===== config.mk =====
export PLATFORM = ihp-sg13g2
export DESIGN_NAME = fetch_sequencer_flat
export DESIGN_NICKNAME = d
export VERILOG_FILES = /design/src/rtl/rv_pkg.sv /design/src/rtl/fetch_sequencer_if.sv /design/src/rtl/fetch_timeout_ctr.sv /design/src/rtl/fetch_sequencer.sv /design/src/flat_wrapper.sv
export SDC_FILE = /design/constraint.sdc
export NUM_CORES = 1
export LEC_CHECK = 0
export BUFFER_PORTS_ARGS = -buffer_cell sg13g2_buf_2
export CAP_MARGIN = 20
export CELL_PAD_IN_SITES_DETAIL_PLACEMENT = 0
export CELL_PAD_IN_SITES_GLOBAL_PLACEMENT = 1
export CORE_MARGIN = 20
export CORE_UTILIZATION = 40
export DETAILED_ROUTE_END_ITERATION = 6
export PLACE_DENSITY_LB_ADDON = 0.1
export RECOVER_POWER = 50
export SLEW_MARGIN = 25
export SYNTH_ARGS = -nofsm -noshare
export SYNTH_HDL_FRONTEND = slang
export SYNTH_SLANG_ARGS = --single-unit
export TNS_END_PERCENT = 10

===== constraint.sdc =====
create_clock -name clock -period 3 [get_ports clock]
set_input_delay 0 -clock clock [delete_from_list [all_inputs] [get_ports clock]]
set_output_delay 0 -clock clock [all_outputs]
set_load 0.005 [all_outputs]

===== src/rtl/rv_pkg.sv =====
// rtl/rv_pkg.sv - shared types and constants for the fetch sequencer
package rv_pkg;

  typedef enum logic [1:0] {
    ST_IDLE  = 2'd0,
    ST_REQ   = 2'd1,
    ST_VALID = 2'd2,
    ST_HALT  = 2'd3
  } fetch_state_t;

  localparam logic [6:0]  OP_SYSTEM    = 7'b1110011;
  localparam logic [31:0] INSTR_ECALL  = 32'h0000_0073;
  localparam logic [31:0] INSTR_EBREAK = 32'h0010_0073;
  localparam logic [31:0] PC_INCR      = 32'd4;

  function automatic logic is_halt_instr(input logic [31:0] word);
    return (word[6:0] == OP_SYSTEM) && ((word == INSTR_ECALL) || (word == INSTR_EBREAK));
  endfunction

endpackage


===== src/rtl/fetch_sequencer_if.sv =====
// rtl/fetch_sequencer_if.sv - imem, decode and redirect handshake bundle
interface fetch_sequencer_if;
  logic        imem_req;
  logic [31:0] imem_addr;
  logic [31:0] imem_rdata;
  logic        imem_ack;
  logic [31:0] instr_out;
  logic [31:0] instr_pc;
  logic        instr_valid;
  logic        instr_ready;
  logic        redirect_valid;
  logic [31:0] redirect_pc;

  modport master (
    output imem_req, imem_addr, instr_out, instr_pc, instr_valid,
    input  imem_rdata, imem_ack, instr_ready, redirect_valid, redirect_pc
  );

  modport slave (
    input  imem_req, imem_addr, instr_out, instr_pc, instr_valid,
    output imem_rdata, imem_ack, instr_ready, redirect_valid, redirect_pc
  );
endinterface


===== src/rtl/fetch_timeout_ctr.sv =====
// rtl/fetch_timeout_ctr.sv - counts unacknowledged request cycles, flags the last allowed one
module fetch_timeout_ctr #(
  parameter int LIMIT = 16
) (
  input  logic clock,
  input  logic reset_n,
  input  logic clear,
  input  logic enable,
  output logic expire
);
  localparam int CW = $clog2(LIMIT + 1);

  logic [CW-1:0] cnt;

  always_ff @(posedge clock or negedge reset_n) begin
    if (!reset_n)    cnt <= '0;
    else if (clear)  cnt <= '0;
    else if (enable) cnt <= cnt + CW'(1);
  end

  // expire marks the LIMIT-th waiting cycle so the FSM leaves REQ on that edge
  assign expire = enable && (cnt == CW'(LIMIT - 1));
endmodule


===== src/rtl/fetch_sequencer.sv =====
// rtl/fetch_sequencer.sv - owns the PC, fetches from imem and hands words to decode
module fetch_sequencer
  import rv_pkg::*;
#(
  parameter logic [31:0] RESET_PC = 32'h0000_0000,
  parameter int          TIMEOUT  = 16,
  parameter int          CNT_W    = 32
) (
  input  logic             clock,
  input  logic             reset_n,
  input  logic             run,
  input  logic             step,
  fetch_sequencer_if.master bus,
  output logic             halted,
  output logic             fault,
  output logic [CNT_W-1:0] fetch_count
);
  fetch_state_t state, state_d;
  logic [31:0]  pc, pc_d, addr_q, instr_q, ipc_q, redir_pc;
  logic         squash, xfer, redir, ack_ok, tmo_en, tmo_exp;

  assign xfer     = (state == ST_VALID) && bus.instr_ready;
  assign redir    = bus.redirect_valid && (state != ST_HALT);
  assign redir_pc = bus.redirect_pc & ~32'h3;
  assign ack_ok   = (state == ST_REQ) && bus.imem_ack && !squash && !redir;
  assign pc_d     = redir ? redir_pc : (xfer ? pc + PC_INCR : pc);
  assign tmo_en   = (state == ST_REQ) && !bus.imem_ack;

  fetch_timeout_ctr #(.LIMIT(TIMEOUT)) u_timeout (
    .clock  (clock),
    .reset_n(reset_n),
    .clear  (!tmo_en),
    .enable (tmo_en),
    .expire (tmo_exp)
  );

  always_ff @(posedge clock or negedge reset_n) begin
    if (!reset_n) state <= ST_IDLE;
    else          state <= state_d;
  end

  always_comb begin
    state_d = state;
    case (state)
      ST_IDLE:  if (!redir && (run || step)) state_d = ST_REQ;
      ST_REQ: begin
        if (bus.imem_ack) state_d = ack_ok ? ST_VALID : ST_REQ;
        else if (tmo_exp) state_d = ST_HALT;
      end
      ST_VALID: begin
        if (xfer)       state_d = is_halt_instr(instr_q) ? ST_HALT : (run ? ST_REQ : ST_IDLE);
        else if (redir) state_d = run ? ST_REQ : ST_IDLE;
      end
      default:  state_d = ST_HALT;
    endcase
  end

  always_comb begin
    bus.imem_req    = (state == ST_REQ);
    bus.instr_valid = (state == ST_VALID);
    halted          = (state == ST_HALT);
  end

  assign bus.imem_addr = addr_q;
  assign bus.instr_out = instr_q;
  assign bus.instr_pc  = ipc_q;

  // addr_q freezes while a request is outstanding, so a redirect only moves pc
  always_ff @(posedge clock or negedge reset_n) begin
    if (!reset_n) begin
      pc          <= RESET_PC;
      addr_q      <= RESET_PC;
      instr_q     <= '0;
      ipc_q       <= '0;
      squash      <= 1'b0;
      fault       <= 1'b0;
      fetch_count <= '0;
    end else begin
      pc <= pc_d;
      if (!((state == ST_REQ) && !bus.imem_ack && (state_d == ST_REQ))) addr_q <= pc_d;
      if (ack_ok) begin
        instr_q <= bus.imem_rdata;
        ipc_q   <= addr_q;
      end
      if (state == ST_REQ) begin
        if (bus.imem_ack) squash <= 1'b0;
        else if (redir)   squash <= 1'b1;
      end else begin
        squash <= 1'b0;
      end
      if (tmo_exp) fault <= 1'b1;
      if (xfer) fetch_count <= fetch_count + CNT_W'(1);
    end
  end
endmodule


===== src/flat_wrapper.sv =====
// flat-port wrapper written by rule: the top's interface ports become plain ports
module fetch_sequencer_flat import rv_pkg::*;
#(
  parameter logic [31:0] RESET_PC = 32'h0000_0000,
  parameter int          TIMEOUT  = 16,
  parameter int          CNT_W    = 32
)
  (clock, reset_n, run, step, halted, fault, fetch_count, bus_imem_req, bus_imem_addr, bus_instr_out, bus_instr_pc, bus_instr_valid, bus_imem_rdata, bus_imem_ack, bus_instr_ready, bus_redirect_valid, bus_redirect_pc);
  fetch_sequencer_if bus_i ();
  input  logic clock;
  input  logic reset_n;
  input  logic run;
  input  logic step;
  output logic halted;
  output logic fault;
  output logic [CNT_W-1:0] fetch_count;
  output wire logic [$bits(bus_i.imem_req)-1:0] bus_imem_req;
  output wire logic [$bits(bus_i.imem_addr)-1:0] bus_imem_addr;
  output wire logic [$bits(bus_i.instr_out)-1:0] bus_instr_out;
  output wire logic [$bits(bus_i.instr_pc)-1:0] bus_instr_pc;
  output wire logic [$bits(bus_i.instr_valid)-1:0] bus_instr_valid;
  input wire logic [$bits(bus_i.imem_rdata)-1:0] bus_imem_rdata;
  input wire logic [$bits(bus_i.imem_ack)-1:0] bus_imem_ack;
  input wire logic [$bits(bus_i.instr_ready)-1:0] bus_instr_ready;
  input wire logic [$bits(bus_i.redirect_valid)-1:0] bus_redirect_valid;
  input wire logic [$bits(bus_i.redirect_pc)-1:0] bus_redirect_pc;
  assign bus_imem_req = bus_i.imem_req;
  assign bus_imem_addr = bus_i.imem_addr;
  assign bus_instr_out = bus_i.instr_out;
  assign bus_instr_pc = bus_i.instr_pc;
  assign bus_instr_valid = bus_i.instr_valid;
  assign bus_i.imem_rdata = bus_imem_rdata;
  assign bus_i.imem_ack = bus_imem_ack;
  assign bus_i.instr_ready = bus_instr_ready;
  assign bus_i.redirect_valid = bus_redirect_valid;
  assign bus_i.redirect_pc = bus_redirect_pc;
  fetch_sequencer #(.RESET_PC(RESET_PC), .TIMEOUT(TIMEOUT), .CNT_W(CNT_W)) u_core (.clock(clock), .reset_n(reset_n), .run(run), .step(step), .bus(bus_i), .halted(halted), .fault(fault), .fetch_count(fetch_count));
endmodule

* Yosys cells after proc, flatten, opt, wreduce, memory -nomap -nowiden *
Cells that the tools add are included.

word-level totals
  register bits after elaboration = 169
  input port bits = 71

operators by class
  add/sub/neg operators = 3
  equality and inequality tests = 10
  mux-type cells = 15
  reduce and logical (&&, ||, !) cells = 16

operators by type and width
  cell                                                                count
  32-bit 2-to-1 mux                                                   2
  32-bit by 1-bit adder with 32-bit output (second input constant)    1
  32-bit by 3-bit adder with 32-bit output (second input constant)    1
  32-bit by 21-bit == test with 1-bit output (second input constant)  1
  32-bit by 7-bit == test with 1-bit output (second input constant)   1
  2-bit 2-to-1 mux                                                    7
  1-bit logical AND                                                   10
  7-bit == test (second input constant)                               1
  2-bit one-hot mux with 3 select lines                               1
  5-bit by 1-bit adder with 5-bit output (second input constant)      1
  5-bit by 4-bit == test with 1-bit output (second input constant)    1
  5-bit 2-to-1 mux                                                    1
  2-bit by 1-bit == test with 1-bit output (second input constant)    2
  2-bit == test (second input constant)                               2
  1-bit 2-to-1 mux                                                    4
  1-bit zero test                                                     3
  3-bit by 1-bit != test with 1-bit output (second input constant)    1
  2-bit zero test                                                     1
  1-bit logical OR                                                    2
  2-bit != test (second input constant)                               1

* Longest topological paths before layout *
Gate-level depths: netlist (run 1).

  word-level depth = 9
  depth in mapped cells = 8
  gate-level depth less buffers = 5

* By module *
From an unflattened synthesis (run 1), not the netlist that was laid out.

unflattened totals
  cell total of the unflattened synthesis = 640
  area, all modules = 13,638.3 µm²

modules (own cells, without submodules)
  module             instances  cells each  area each (µm²)  sequential area each (µm²)
  fetch_sequencer    1          619         13,237.3         8,034.2
  fetch_timeout_ctr  1          21          401.0            244.9

* Worst setup path after synthesis (run 1) *
No wires, ideal clock.

  path kind = reg-to-reg
  start point = register u_core.state[0]
  end point = register u_core.fetch_count[31]
  library setup time = 0.123 ns
  arrival time = 1.177 ns
  setup slack = 1.700 ns
  cell stages (with the launch flop) = 9
  buffers on the path = 3
  cells stage by stage = dfrbpq_1 > buf_4 > nand3b_1 > buf_4 > nor4_2 > buf_8 > nand4_1 > nor3_2 > xor2_1

between the ends
  longest elaborated chain between the ends = 2

ends and longest elaborated chain
  element                   line                   source
  start: declaration        fetch_sequencer.sv:18  fetch_state_t state, state_d;
  start signal: assignment  fetch_sequencer.sv:39  else state <= state_d;
  2-bit == test             fetch_sequencer.sv:22  assign xfer = (state == ST_VALID) && bus.instr_ready;
  1-bit logical AND         fetch_sequencer.sv:22
  end signal: assignment    fetch_sequencer.sv:92  if (xfer) fetch_count <= fetch_count + CNT_W'(1);
  end: declaration          fetch_sequencer.sv:16  output logic [CNT_W-1:0] fetch_count

No other way between the ends.
A chain may end at the register's enable or synchronous reset.

* Worst setup path after layout (run 1) *
  start point = register u_core.state[0]
  end point = register u_core.fetch_count[16]

The elaborated chain is that of the path after synthesis.

==> results_tabular.tex, run 1 <==
\begin{tabular}{lr}
\hline
Metric & Value \\
\hline
\multicolumn{2}{l}{\textbf{Status}} \\
Run status & complete, but fails checks \\
Failing checks & max-fanout violations \\
\multicolumn{2}{l}{\textbf{Critical path}} \\
Category of the worst setup path capture point & flip-flop \\
Crit-path cells & nand3b\_1 > nor4\_2 > buf\_1 > nand4\_1 > nor3\_1 > xor2\_1 \\
Category of the most critical setup path & flip-flop to flip-flop \\
Gate family responsible for the most delay along the worst path & simple AND/OR/NAND/NOR gates \\
Worst path max stage delay & roughly 400 ps \\
Critical Path Slowest Stage Cell & nand4\_1 \\
Number of buffers and inverters on the critical path & 1 \\
Arrival time at the worst endpoint & approximately 2100 ps \\
Critical path startpoint category & flip-flop \\
Largest fanout on the critical path & 8 \\
CP required & between 3000 and 4000 ps \\
\multicolumn{2}{l}{\textbf{Synth}} \\
Cell variety after synth & 30 \\
Number of nets produced by synthesis & between 700 and 800 \\
Cell type with the largest total area after synthesis & dfrbpq\_1 \\
Register area share after synthesis & 0.602 \\
Main combinational cell family by area after synthesis & simple AND/OR/NAND/NOR gates \\
Post-synthesis instance total & 660 \\
Main area contributors after synthesis & dfrbpq\_1 (60\%), mux2\_1 (10\%), xnor2\_1 (3.4\%) \\
Xor and xnor area share after synthesis & 0.0591 \\
Synthesized cell area & 13700 um\^{}2 \\
Fraction of the mapped netlist area in compound gates & 0.0450 \\
Primary FF master, synth & dfrbpq\_1 \\
Simple logic cell fraction of the synthesized area & 0.159 \\
Mean instance size in the synthesized netlist & $\sim$21 um\^{}2 \\
Flip-flop and latch count after synthesis & $\sim$170 \\
Share of the synthesized area in the top cell type & 0.602 \\
Synthesis Warnings & 1 \\
Multiplexer share of the synthesized area & 0.100 \\
\multicolumn{2}{l}{\textbf{Routing}} \\
Average wire length per cell after detail routing & 29.5 um \\
DRT Pass-1 Iters & 4 \\
Detail Route Metal4 WL & around 240 um \\
Residual DRC & 0 \\
Initial detailed-routing violation count & $\sim$250 \\
Antenna-violating nets left & 0 \\
Routed wire length on Metal3 & approximately 13 mm \\
WL Metal2 & between 15 and 20 mm \\
WL final & between 20 and 30 mm \\
Via/cell ratio & 5.80 \\
Via count & between 5000 and 6000 \\
\multicolumn{2}{l}{\textbf{STA}} \\
Fin. Hold Viols & 0 \\
Setup-failing EPs final & 0 \\
Final worst setup slack & about 1100 ps \\
Clock period minus final worst setup slack & $\sim$1900 ps \\
Worst-case clock skew & around 5.5 ps \\
Final sum of negative setup slack & 0 ps \\
Pins over their fanout limit & 1 \\
Fmax & around 530 MHz \\
Setup repair after global routing missed its margin & no \\
Final period util & 0.632 \\
Max\_slew headroom & 0.840 \\
Slew of the pin with the lowest slew margin & 401 ps \\
Final number of max-transition violations & 0 \\
\multicolumn{2}{l}{\textbf{Final layout}} \\
ANT cells & 0 \\
Nets & 1079 \\
Share of post-route cells with drive strength above 1 & 0.121 \\
Number of inserted filler cells in the final layout & roughly 1800 \\
Area added between synthesis and finish & 31.9\% \\
\multicolumn{2}{l}{\textbf{Global routing}} \\
Wire length of the first global-routing pass & between 40 and 50 mm \\
Vias in the first global route & between 6000 and 7000 \\
Antenna violations before repair & 0 \\
GRT Residual Overflow & 0 \\
Pin count of the biggest net entering global routing & 17 \\
Global routing usage summed across all routing layers & 0.0785 \\
\multicolumn{2}{l}{\textbf{Placement}} \\
HPWL Detailed & about 23 mm \\
Worst Setup Slack post-DPL & approximately 1100 ps \\
Count of buffers from port buffering & 200 \\
Weighted congestion at the end of routability-driven global placement & about 0.57 \\
\multicolumn{2}{l}{\textbf{Clocking}} \\
Clock net sink count & between 150 and 200 \\
Level count of the clock H-tree & 5 \\
Total of hold buffers inserted after clock tree synthesis & between 60 and 70 \\
Number of buffers on the longest clock path & 3 \\
Clock root buffer & buf\_8 \\
TritonCTS clock tree & done \\
Setup repair bufs after CTS & 0 \\
Clock Pin Slew Worst Setup and Hold Paths & around 30 ps \\
Number of gates given a new drive strength after cts & 0 \\
Worst-skew pair later-pin latency & 370 ps \\
Total clock buffers created by CTS & a little under 50 \\
\multicolumn{2}{l}{\textbf{Floorplanning}} \\
Core area & 33500 um\^{}2 \\
Die width & between 200 and 250 um \\
Number of top-level pins & between 200 and 250 \\
Die Height & $\sim$230 um \\
Well tap count & 0 \\
Starting Density & 0.410 \\
Overall die area & 50800 um\^{}2 \\
Placement Rows & between 40 and 50 \\
\multicolumn{2}{l}{\textbf{Power and ir drop}} \\
Power per unit of standard cell area & about 460 nW/um\^{}2 \\
Leakage power figure & 1100 nW \\
Worst supply voltage drop on vdd & between 5000 and 6000 uV \\
\multicolumn{2}{l}{\textbf{Worst hold path}} \\
Path type of the worst min-delay path & primary input to flip-flop \\
\multicolumn{2}{l}{\textbf{Run}} \\
Reported max-cap violation count & 0 \\
\hline
\end{tabular}
per-layer routing:
layer | GRT usage | up-vias | share of wire
Metal4 | 0.000861 | 2 | 0.0080
Metal1 | - | 3135 | -
Metal5 | 0 | - | 0.00017
Metal2 | 0.198 | 2693 | 0.55
Metal3 | 0.123 | 62 | 0.44
final cells by class:
class | instances | area (um^2) | share of cell area
clock inverters | 9 | 49.0 | 0.00270
clock buffers | 49 | 1500 | 0.0829
multi-input cells | 428 | 5000 | 0.276
inverters | 28 | 152 | 0.00840
repair buffers | 332 | 3150 | 0.174
flip-flops and latches | 169 | 8280 | 0.457
state kept, by name, indices dropped and copies added (netlist names):
| name | count |
|---|---|
| u_core.bus.imem_addr | 32 |
| u_core.bus.instr_out | 32 |
| u_core.bus.instr_pc | 32 |
| u_core.fetch_count | 32 |
| u_core.pc | 32 |
| u_core.u_timeout.cnt | 5 |
| u_core.state | 2 |
| u_core.fault | 1 |
| u_core.squash | 1 |
cell usage in the layout (no fill, tap or decap), types with 4 or more instances in the layout:
master         count
xor2_1            24
buf_16            16
xnor2_1           32
inv_1             37
buf_8             33
nand2_1           54
dfrbpq_1         169
nor2_1            42
mux2_1            76
and3_1             4
dlygate4sd3_1     68
a221oi_1          12
or2_1              5
nand4_1           18
o21ai_1           25
nand2b_1           8
a21oi_1           24
nor4_1            13
nand3_1           32
and4_1            16
and2_1            19
nor3_1             9
buf_2             68
buf_1            196
cell families after synthesis:
logic type / Yosys count
compound gates: 61
xor+xnor: 56
buf+inv: 63
flops: 169
mux: 76
simple gates: 235
path summary, 6_finish.rpt:
kind	from	end	slack, ps	cells after the start
min reg2reg	u_core.pc[1]	u_core.pc[1]	280	1
max	u_core.state[0]	u_core.fetch_count[16]	1100	6
max in group asynchronous	reset_n	u_core.bus.instr_out[13]	1680	6
min	step	u_core.state[0]	30	6
max reg2reg	u_core.state[0]	u_core.fetch_count[16]	1100	6
min in group asynchronous	reset_n	u_core.bus.imem_addr[16]	310	2
Yosys cell counts (3+ instances only):
library cell / n
nand4_1: 18
buf_1: 27
dfrbpq_1: 169
nor2b_1: 3
buf_2: 3
or3_1: 3
and2_1: 19
xnor2_1: 32
or2_1: 5
nor2_1: 42
xor2_1: 24
nor3_2: 3
and3_1: 4
a21oi_1: 24
and4_1: 16
nand2_1: 54
o21ai_1: 25
nand2b_1: 8
nand3_1: 32
a221oi_1: 12
nor4_1: 13
buf_4: 3
mux2_1: 76
inv_1: 28
nor3_1: 9
power breakdown:
part           internal (W)  total (W)  switching [W]
Sequential          0.00414    0.00452       0.000386
Clock               0.00159    0.00232       0.000734
Combinational      0.000794    0.00154       0.000741
worst min-delay path, stage by stage:
cell and delay (ps):
buf_2 50, nor2_1 30, o21ai_1 80, a21oi_1 60
a21oi_1 50, or2_1 70
per-stage QoR:
stage	util	std cells	total power, W	hold slack [ps]	area [um^2]
3_3_place_gp	0.469	889	0.00614	185	15700
2_1_floorplan	-	660	0.00530	97.0	13700
3_5_place_dp	0.469	889	0.00618	192	15700
6_report	0.541	1015	0.00838	33.3	18100
4_1_cts	0.548	1015	0.00859	10.8	18400
5_1_grt	0.541	1015	0.00879	42.4	18100
(Power assumes the default switching activity.)
==> run 2, diff against run 1 <==
Settings changed: ABC_AREA from default to 1, CORE_UTILIZATION 40 to 38.
Clock period 3 ns to 1.6 ns, I/O delays scaled along.
==> results_tabular.tex, run 2 <==
\begin{tabular}{lr}
\hline
Metric & Value \\
\hline
\multicolumn{2}{l}{\textbf{STA}} \\
Fmax & $\sim$500 MHz \\
Pins over their fanout limit & 1 \\
Final number of max-transition violations & 0 \\
Final period util & 1.26 \\
Setup repair after global routing missed its margin & yes \\
Fin. Hold Viols & 0 \\
Final worst setup slack & -417 ps \\
Final sum of negative setup slack & -12860 ps \\
Worst-case clock skew & approximately 19 ps \\
Clock period minus final worst setup slack & 2020 ps \\
Slew of the pin with the lowest slew margin & 258 ps \\
Max\_slew headroom & 0.897 \\
Setup-failing EPs final & slightly above 50 \\
\multicolumn{2}{l}{\textbf{Global routing}} \\
GRT Residual Overflow & 0 \\
Antenna violations before repair & 0 \\
Vias in the first global route & roughly 6800 \\
Pin count of the biggest net entering global routing & 17 \\
Wire length of the first global-routing pass & 46.7 mm \\
Global routing usage summed across all routing layers & 0.0786 \\
\multicolumn{2}{l}{\textbf{Critical path}} \\
CP required & 1850 ps \\
Arrival time at the worst endpoint & about 2300 ps \\
Crit-path cells & inv\_8 > nand3\_1 > nor3\_2 > nand4\_1 > nor3\_2 > nand4\_1 > nor3\_2 > nand3\_1 > buf\_4 > nor3\_2 > nand3\_1 > buf\_1 > nor4\_2 > o21ai\_1 > o21ai\_1 > nand2\_1 > nand2\_1 \\
R2R Path End & u\_core.bus.imem\_addr[25] \\
Most frequent CP cell & nor3\_2 \\
Largest fanout on the critical path & 3 \\
Beginning of the worst register-to-register path & u\_core.state[0] \\
Category of the most critical setup path & flip-flop to flip-flop \\
Worst path max stage delay & $\sim$200 ps \\
Critical Path Slowest Stage Cell & dfrbpq\_2 \\
Category of the worst setup path capture point & flip-flop \\
Slack of the worst reg-to-reg path & -420 ps \\
Critical path startpoint category & flip-flop \\
Cell depth of the worst flop-to-flop path & 17 \\
\multicolumn{2}{l}{\textbf{Power and ir drop}} \\
Power per unit of standard cell area & between 800 and 900 nW/um\^{}2 \\
Worst supply voltage drop on vdd & about 11000 uV \\
Leakage power figure & about 1100 nW \\
\multicolumn{2}{l}{\textbf{Floorplanning}} \\
Core area & roughly 34000 um\^{}2 \\
Well tap count & 0 \\
Overall die area & between 50000 and 60000 um\^{}2 \\
Number of top-level pins & between 200 and 250 \\
Die Height & 226 um \\
Die width & roughly 230 um \\
Starting Density & 0.391 \\
Placement Rows & 48 \\
\multicolumn{2}{l}{\textbf{Synth}} \\
Cell variety after synth & 29 \\
Synthesis Warnings & 1 \\
Flip-flop and latch count after synthesis & roughly 170 \\
Most frequent cells after synthesis & dfrbpq\_1 (169), nand2\_1 (89), inv\_1 (86) \\
Primary FF master, synth & dfrbpq\_1 \\
Share of the synthesized area in the top cell type & 0.627 \\
Synthesized cell area & approximately 13000 um\^{}2 \\
Mean instance size in the synthesized netlist & 18.7 um\^{}2 \\
Most repeated cell in the gate-level netlist after synthesis & dfrbpq\_1 \\
Number of nets produced by synthesis & 776 \\
Register area share after synthesis & 0.627 \\
Main area contributors after synthesis & dfrbpq\_1 (63\%), nand2\_1 (4.9\%), mux2\_1 (4.7\%) \\
Post-synthesis instance total & slightly above 700 \\
Cell type with the largest total area after synthesis & dfrbpq\_1 \\
\multicolumn{2}{l}{\textbf{Clocking}} \\
Clock net sink count & approximately 170 \\
Worst-skew pair later-pin latency & roughly 380 ps \\
TritonCTS clock tree & done \\
Total clock buffers created by CTS & between 40 and 50 \\
Clock root buffer & buf\_8 \\
Clock Pin Slew Worst Setup and Hold Paths & $\sim$30 ps \\
Number of buffers on the longest clock path & 3 \\
Level count of the clock H-tree & 5 \\
\multicolumn{2}{l}{\textbf{Worst hold path}} \\
Startpoint of the tightest hold check path & bus\_instr\_ready \\
Capture endpoint of the worst hold path & u\_core.state[1] \\
Path type of the worst min-delay path & primary input to flip-flop \\
Number of cells on the worst hold path & 4 \\
\multicolumn{2}{l}{\textbf{Final layout}} \\
Area added between synthesis and finish & 43.0\% \\
Nets & 1202 \\
Register area & between 8000 and 9000 um\^{}2 \\
Final standard cell area without fillers & approximately 19000 um\^{}2 \\
Number of inserted filler cells in the final layout & 1822 \\
Final design utilization & 0.559 \\
ANT cells & 0 \\
Commonest cells after routing, fill and taps aside & buf\_2 (181), dfrbpq\_1 (168), buf\_1 (138) \\
Share of post-route cells with drive strength above 1 & 0.263 \\
Final Non-Filler Cells & 1138 \\
Most common library cell in the layout ignoring fill and taps & buf\_2 \\
Area occupied by multi-input gates & between 4000 and 5000 um\^{}2 \\
\multicolumn{2}{l}{\textbf{Placement}} \\
Post-placement cell count & roughly 1000 \\
Weighted congestion at the end of routability-driven global placement & 0.585 \\
HPWL Detailed & roughly 23 mm \\
Placed inst area & approximately 16000 um\^{}2 \\
Count of buffers from port buffering & 200 \\
\multicolumn{2}{l}{\textbf{Routing}} \\
Antenna-violating nets left & 0 \\
DRT Pass-1 Iters & 4 \\
Initial detailed-routing violation count & $\sim$240 \\
Via count & a little over 6000 \\
WL final & 30.4 mm \\
Average wire length per cell after detail routing & 26.7 um \\
Residual DRC & 0 \\
Via/cell ratio & around 5.4 \\
\multicolumn{2}{l}{\textbf{Status}} \\
Run status & complete, but fails checks \\
Failing checks & max-fanout violations, negative setup slack \\
\multicolumn{2}{l}{\textbf{Run}} \\
Reported max-cap violation count & 0 \\
\hline
\end{tabular}
run 2: report_power, final:
part	switching [W]	total (W)	internal, W
logic	0.00172	0.00349	0.00177
registers	0.000585	0.00830	0.00772
clock network	0.00137	0.00436	0.00298
run 2: through the flow:
stage | total power (W) | worst slack [ps] | hold slack (ps)
2_1_floorplan | 0.00969 | -636 | 97.0
3_3_place_gp | 0.0117 | -409 | 187
3_5_place_dp | 0.0117 | -471 | 188
4_1_cts | 0.0163 | -460 | 24.5
5_1_grt | 0.0170 | -680 | 32.9
6_report | 0.0161 | -417 | 46.8
run 2: worst max-delay path: cells and delay by family (launching register included):
family	cells	cell delay [ps]
flip-flops	1	200
AO/OA/AOI/OAI	2	150
AND/OR/NAND/NOR	12	1300
buffers and inverters	3	230
run 2: cells by family (layout without fill, tap and decap cells):
family | count (synthesis) | count (layout) | synth area share
buffers and inverters | 114 | 547 | 0.0529
xor gates and xnor gates | 38 | 38 | 0.0418
AOI/OAI and AO/OA | 105 | 105 | 0.0742
and+or+nand+nor | 245 | 245 | 0.157
DFF | 169 | 169 | 0.627
muxes | 34 | 34 | 0.0467
run 2: layout make-up:
cell class	count	share of cell area
sequential	169	0.439
inverter	88	0.0264
clock inverter	9	0.00259
timing repair buffer	401	0.218
clock buffer	49	0.0797
multi-input combinational	422	0.235
run 2: how the worst max path moves through the flow:
| stage | slack, ps | depth (start not counted) | endpoint | startpoint |
|---|---|---|---|---|
| after floorplan | -640 | 18 | u_core.bus.imem_addr[28] | u_core.state[0] |
| after global placement | -410 | 17 | u_core.bus.imem_addr[22] | u_core.state[0] |
| after detailed placement | -470 | 16 | u_core.bus.imem_addr[31] | u_core.state[0] |
| after CTS | -460 | 17 | u_core.bus.imem_addr[25] | u_core.state[0] |
| after global routing | -680 | 16 | u_core.bus.imem_addr[24] | u_core.state[0] |
| final | -420 | 17 | u_core.bus.imem_addr[25] | u_core.state[0] |
run 2: per-layer routing:
metal,routed length [um],global-route usage
Metal2,15700,0.183
Metal4,256,0
Metal5,0,0
Metal3,14500,0.136
run 2: timing repair:
item,CTS,global route
hold buffers,68,0
resized for setup,35,25
endpoints found under the hold margin,95,0
endpoints found under the setup margin,56,69
pin swaps,3,5
setup buffers,5,1
==> run 3, diff against run 2 <==
Settings changed: MAX_ROUTING_LAYER from default to Metal4, RECOVER_POWER 50 to default.
==> results_tabular.tex, run 3 (synthesis results as in run 2) <==
\begin{tabular}{lr}
\hline
Metric & Value \\
\hline
\multicolumn{2}{l}{\textbf{Clocking}} \\
Total clock buffers created by CTS & about 50 \\
Worst-skew pair later-pin latency & 370 ps \\
Level count of the clock H-tree & 5 \\
Number of buffers on the longest clock path & 3 \\
TritonCTS clock tree & done \\
Clock Pin Slew Worst Setup and Hold Paths & about 30 ps \\
Clock root buffer & buf\_8 \\
Clock net sink count & 169 \\
\multicolumn{2}{l}{\textbf{STA}} \\
Slew of the pin with the lowest slew margin & $\sim$230 ps \\
Pins over their fanout limit & 1 \\
Setup repair after global routing missed its margin & yes \\
Final number of max-transition violations & 0 \\
Fmax & $\sim$490 MHz \\
Worst-case clock skew & $\sim$6.8 ps \\
Final worst setup slack & -448 ps \\
Fin. Hold Viols & 0 \\
Max\_slew headroom & 0.907 \\
Setup-failing EPs final & between 50 and 60 \\
Clock period minus final worst setup slack & between 2000 and 2500 ps \\
Hold\_ws & around 17 ps \\
Final period util & 1.28 \\
\multicolumn{2}{l}{\textbf{Critical path}} \\
Category of the most critical setup path & flip-flop to flip-flop \\
Critical Path Slowest Stage Cell & dfrbpq\_2 \\
Gate family responsible for the most delay along the worst path & simple AND/OR/NAND/NOR gates \\
Crit-path cells & inv\_8 > nand3\_1 > nor3\_2 > nand4\_1 > nor3\_2 > nand4\_1 > nor3\_2 > nand3\_1 > buf\_4 > nor4\_2 > buf\_1 > buf\_2 > nand2\_2 > xor2\_1 > a21oi\_1 > nand2\_1 > o21ai\_1 \\
Largest fanout on the critical path & 3 \\
CP required & about 1800 ps \\
Number of buffers and inverters on the critical path & 4 \\
Most frequent CP cell & nor3\_2 \\
Category of the worst setup path capture point & flip-flop \\
Worst path max stage delay & 200 ps \\
Arrival time at the worst endpoint & 2290 ps \\
Critical path startpoint category & flip-flop \\
\multicolumn{2}{l}{\textbf{Power and ir drop}} \\
Part of the power in registers & 0.512 \\
Switching Fraction & 0.227 \\
Combinational fraction of design power & 0.220 \\
Switching power total & 0.00369 W \\
Power per unit of standard cell area & 855 nW/um\^{}2 \\
Total power & 0.0162 W \\
Internal cell power & 0.0126 W \\
Leakage power figure & 1080 nW \\
Part of the power in the clock network & 0.268 \\
Worst supply voltage drop on vdd & 8730 uV \\
\multicolumn{2}{l}{\textbf{Routing}} \\
Routed wire length on Metal3 & 14.5 mm \\
Residual DRC & 0 \\
Antenna-violating nets left & 0 \\
Average wire length per cell after detail routing & roughly 27 um \\
DRT Pass-1 Iters & 4 \\
Via/cell ratio & between 5 and 6 \\
Via count & 6136 \\
WL final & between 30 and 40 mm \\
Initial detailed-routing violation count & 230 \\
Detail Route Metal4 WL & between 150 and 200 um \\
WL Metal2 & $\sim$16 mm \\
\multicolumn{2}{l}{\textbf{Global routing}} \\
Global routing usage summed across all routing layers & 0.109 \\
Antenna violations before repair & 0 \\
Vias in the first global route & approximately 6900 \\
GRT Residual Overflow & 0 \\
Wire length of the first global-routing pass & $\sim$47 mm \\
Pin count of the biggest net entering global routing & 17 \\
\multicolumn{2}{l}{\textbf{Placement}} \\
Count of buffers from port buffering & 200 \\
Weighted congestion at the end of routability-driven global placement & approximately 0.73 \\
HPWL Detailed & around 23 mm \\
Placed inst area & about 16000 um\^{}2 \\
\multicolumn{2}{l}{\textbf{Floorplanning}} \\
Number of top-level pins & just over 200 \\
Core area & roughly 34000 um\^{}2 \\
Die width & between 200 and 250 um \\
Overall die area & approximately 51000 um\^{}2 \\
Placement Rows & 48 \\
Starting Density & 0.391 \\
Well tap count & 0 \\
Die Height & 226 um \\
\multicolumn{2}{l}{\textbf{Final layout}} \\
Final design utilization & 0.562 \\
Nets & 1204 \\
Commonest cells after routing, fill and taps aside & buf\_2 (218), dfrbpq\_1 (168), buf\_1 (102) \\
ANT cells & 0 \\
Final standard cell area without fillers & between 15000 and 20000 um\^{}2 \\
Most common library cell in the layout ignoring fill and taps & buf\_2 \\
Area added between synthesis and finish & 43.8\% \\
Share of post-route cells with drive strength above 1 & 0.298 \\
\multicolumn{2}{l}{\textbf{Worst hold path}} \\
Path type of the worst min-delay path & primary input to asynchronous set/reset pin \\
\multicolumn{2}{l}{\textbf{Status}} \\
Run status & complete, but fails checks \\
Failing checks & max-fanout violations, negative setup slack \\
\multicolumn{2}{l}{\textbf{Run}} \\
Reported max-cap violation count & 0 \\
\hline
\end{tabular}
==> run 3: cell types whose count changed in the layout (fill, tap and decap cells not counted), sizes merged <==
cell | previous run | this run
buf | 382 | 384
==> run 3: power groups by stage <==
| stage | clock, W | combinational [W] | sequential, W |
|---|---|---|---|
| 2_1_floorplan | 0 | 0.00144 | 0.00825 |
| 3_3_place_gp | 0 | 0.00333 | 0.00833 |
| 3_5_place_dp | 0 | 0.00336 | 0.00834 |
| 4_1_cts | 0.00441 | 0.00359 | 0.00832 |
| 5_1_grt | 0.00461 | 0.00398 | 0.00845 |
| 6_report | 0.00435 | 0.00358 | 0.00831 |
==> run 3: layout make-up <==
class	instances	area, um^2
clock inverters	9	49.0
clock buffers	49	1500
repair buffers	403	4210
multi-input cells	422	4450
inverters	88	499
fillers	1804	14800
flip-flops and latches	169	8280
==> run 3: per-stage QoR <==
stage / setup slack [ps] / TNS, ps / instances
2_1_floorplan: -636 / -14730 / 705
3_3_place_gp: -409 / -13760 / 1006
3_5_place_dp: -471 / -14560 / 1006
4_1_cts: -460 / -14510 / 1137
5_1_grt: -677 / -24670 / 1140
6_report: -448 / -13580 / 1140
==> run 3: worst register-to-register path, stage by stage, from the launching register on <==
cell and delay, ps:
dfrbpq_2 200, inv_8 20, nand3_1 120, nor3_2 130
nand4_1 160, nor3_2 110, nand4_1 150, nor3_2 100
nand3_1 90, buf_4 100, nor4_2 170, buf_1 120
buf_2 90, nand2_2 50, xor2_1 100, a21oi_1 90
nand2_1 60, o21ai_1 40
==> run 3: final timing paths <==
| check | from | endpoint | slack [ps] | cells after the start |
|---|---|---|---|---|
| max | u_core.state[0] | u_core.bus.imem_addr[27] | -450 | 17 |
| min | reset_n | u_core.bus.instr_out[0] | 20 | 2 |
| max reg2reg | u_core.state[0] | u_core.bus.imem_addr[27] | -450 | 17 |
| min reg2reg | u_core.fetch_count[31] | u_core.fetch_count[31] | 270 | 1 |
| max in group asynchronous | reset_n | u_core.bus.instr_out[13] | 1130 | 4 |
| min in group clock | bus_instr_ready | u_core.state[1] | 50 | 4 |
==> run 3: repair_timing <==
| action | in CTS | in global routing |
|---|---|---|
| endpoints found under the hold margin | 95 | 0 |
| endpoints found under the setup margin | 56 | 73 |
| pin swaps | 3 | 6 |
| gates resized for setup | 35 | 28 |
| setup buffers | 5 | 4 |
| hold buffers | 68 | 0 |
==> run 3: metal layers <==
layer | share of wire | track usage | up-vias
Metal5 | 0 | - | -
Metal4 | 0.0055 | 0.000428 | 0
Metal3 | 0.48 | 0.136 | 36
Metal2 | 0.52 | 0.183 | 2793
Metal1 | - | - | 3307
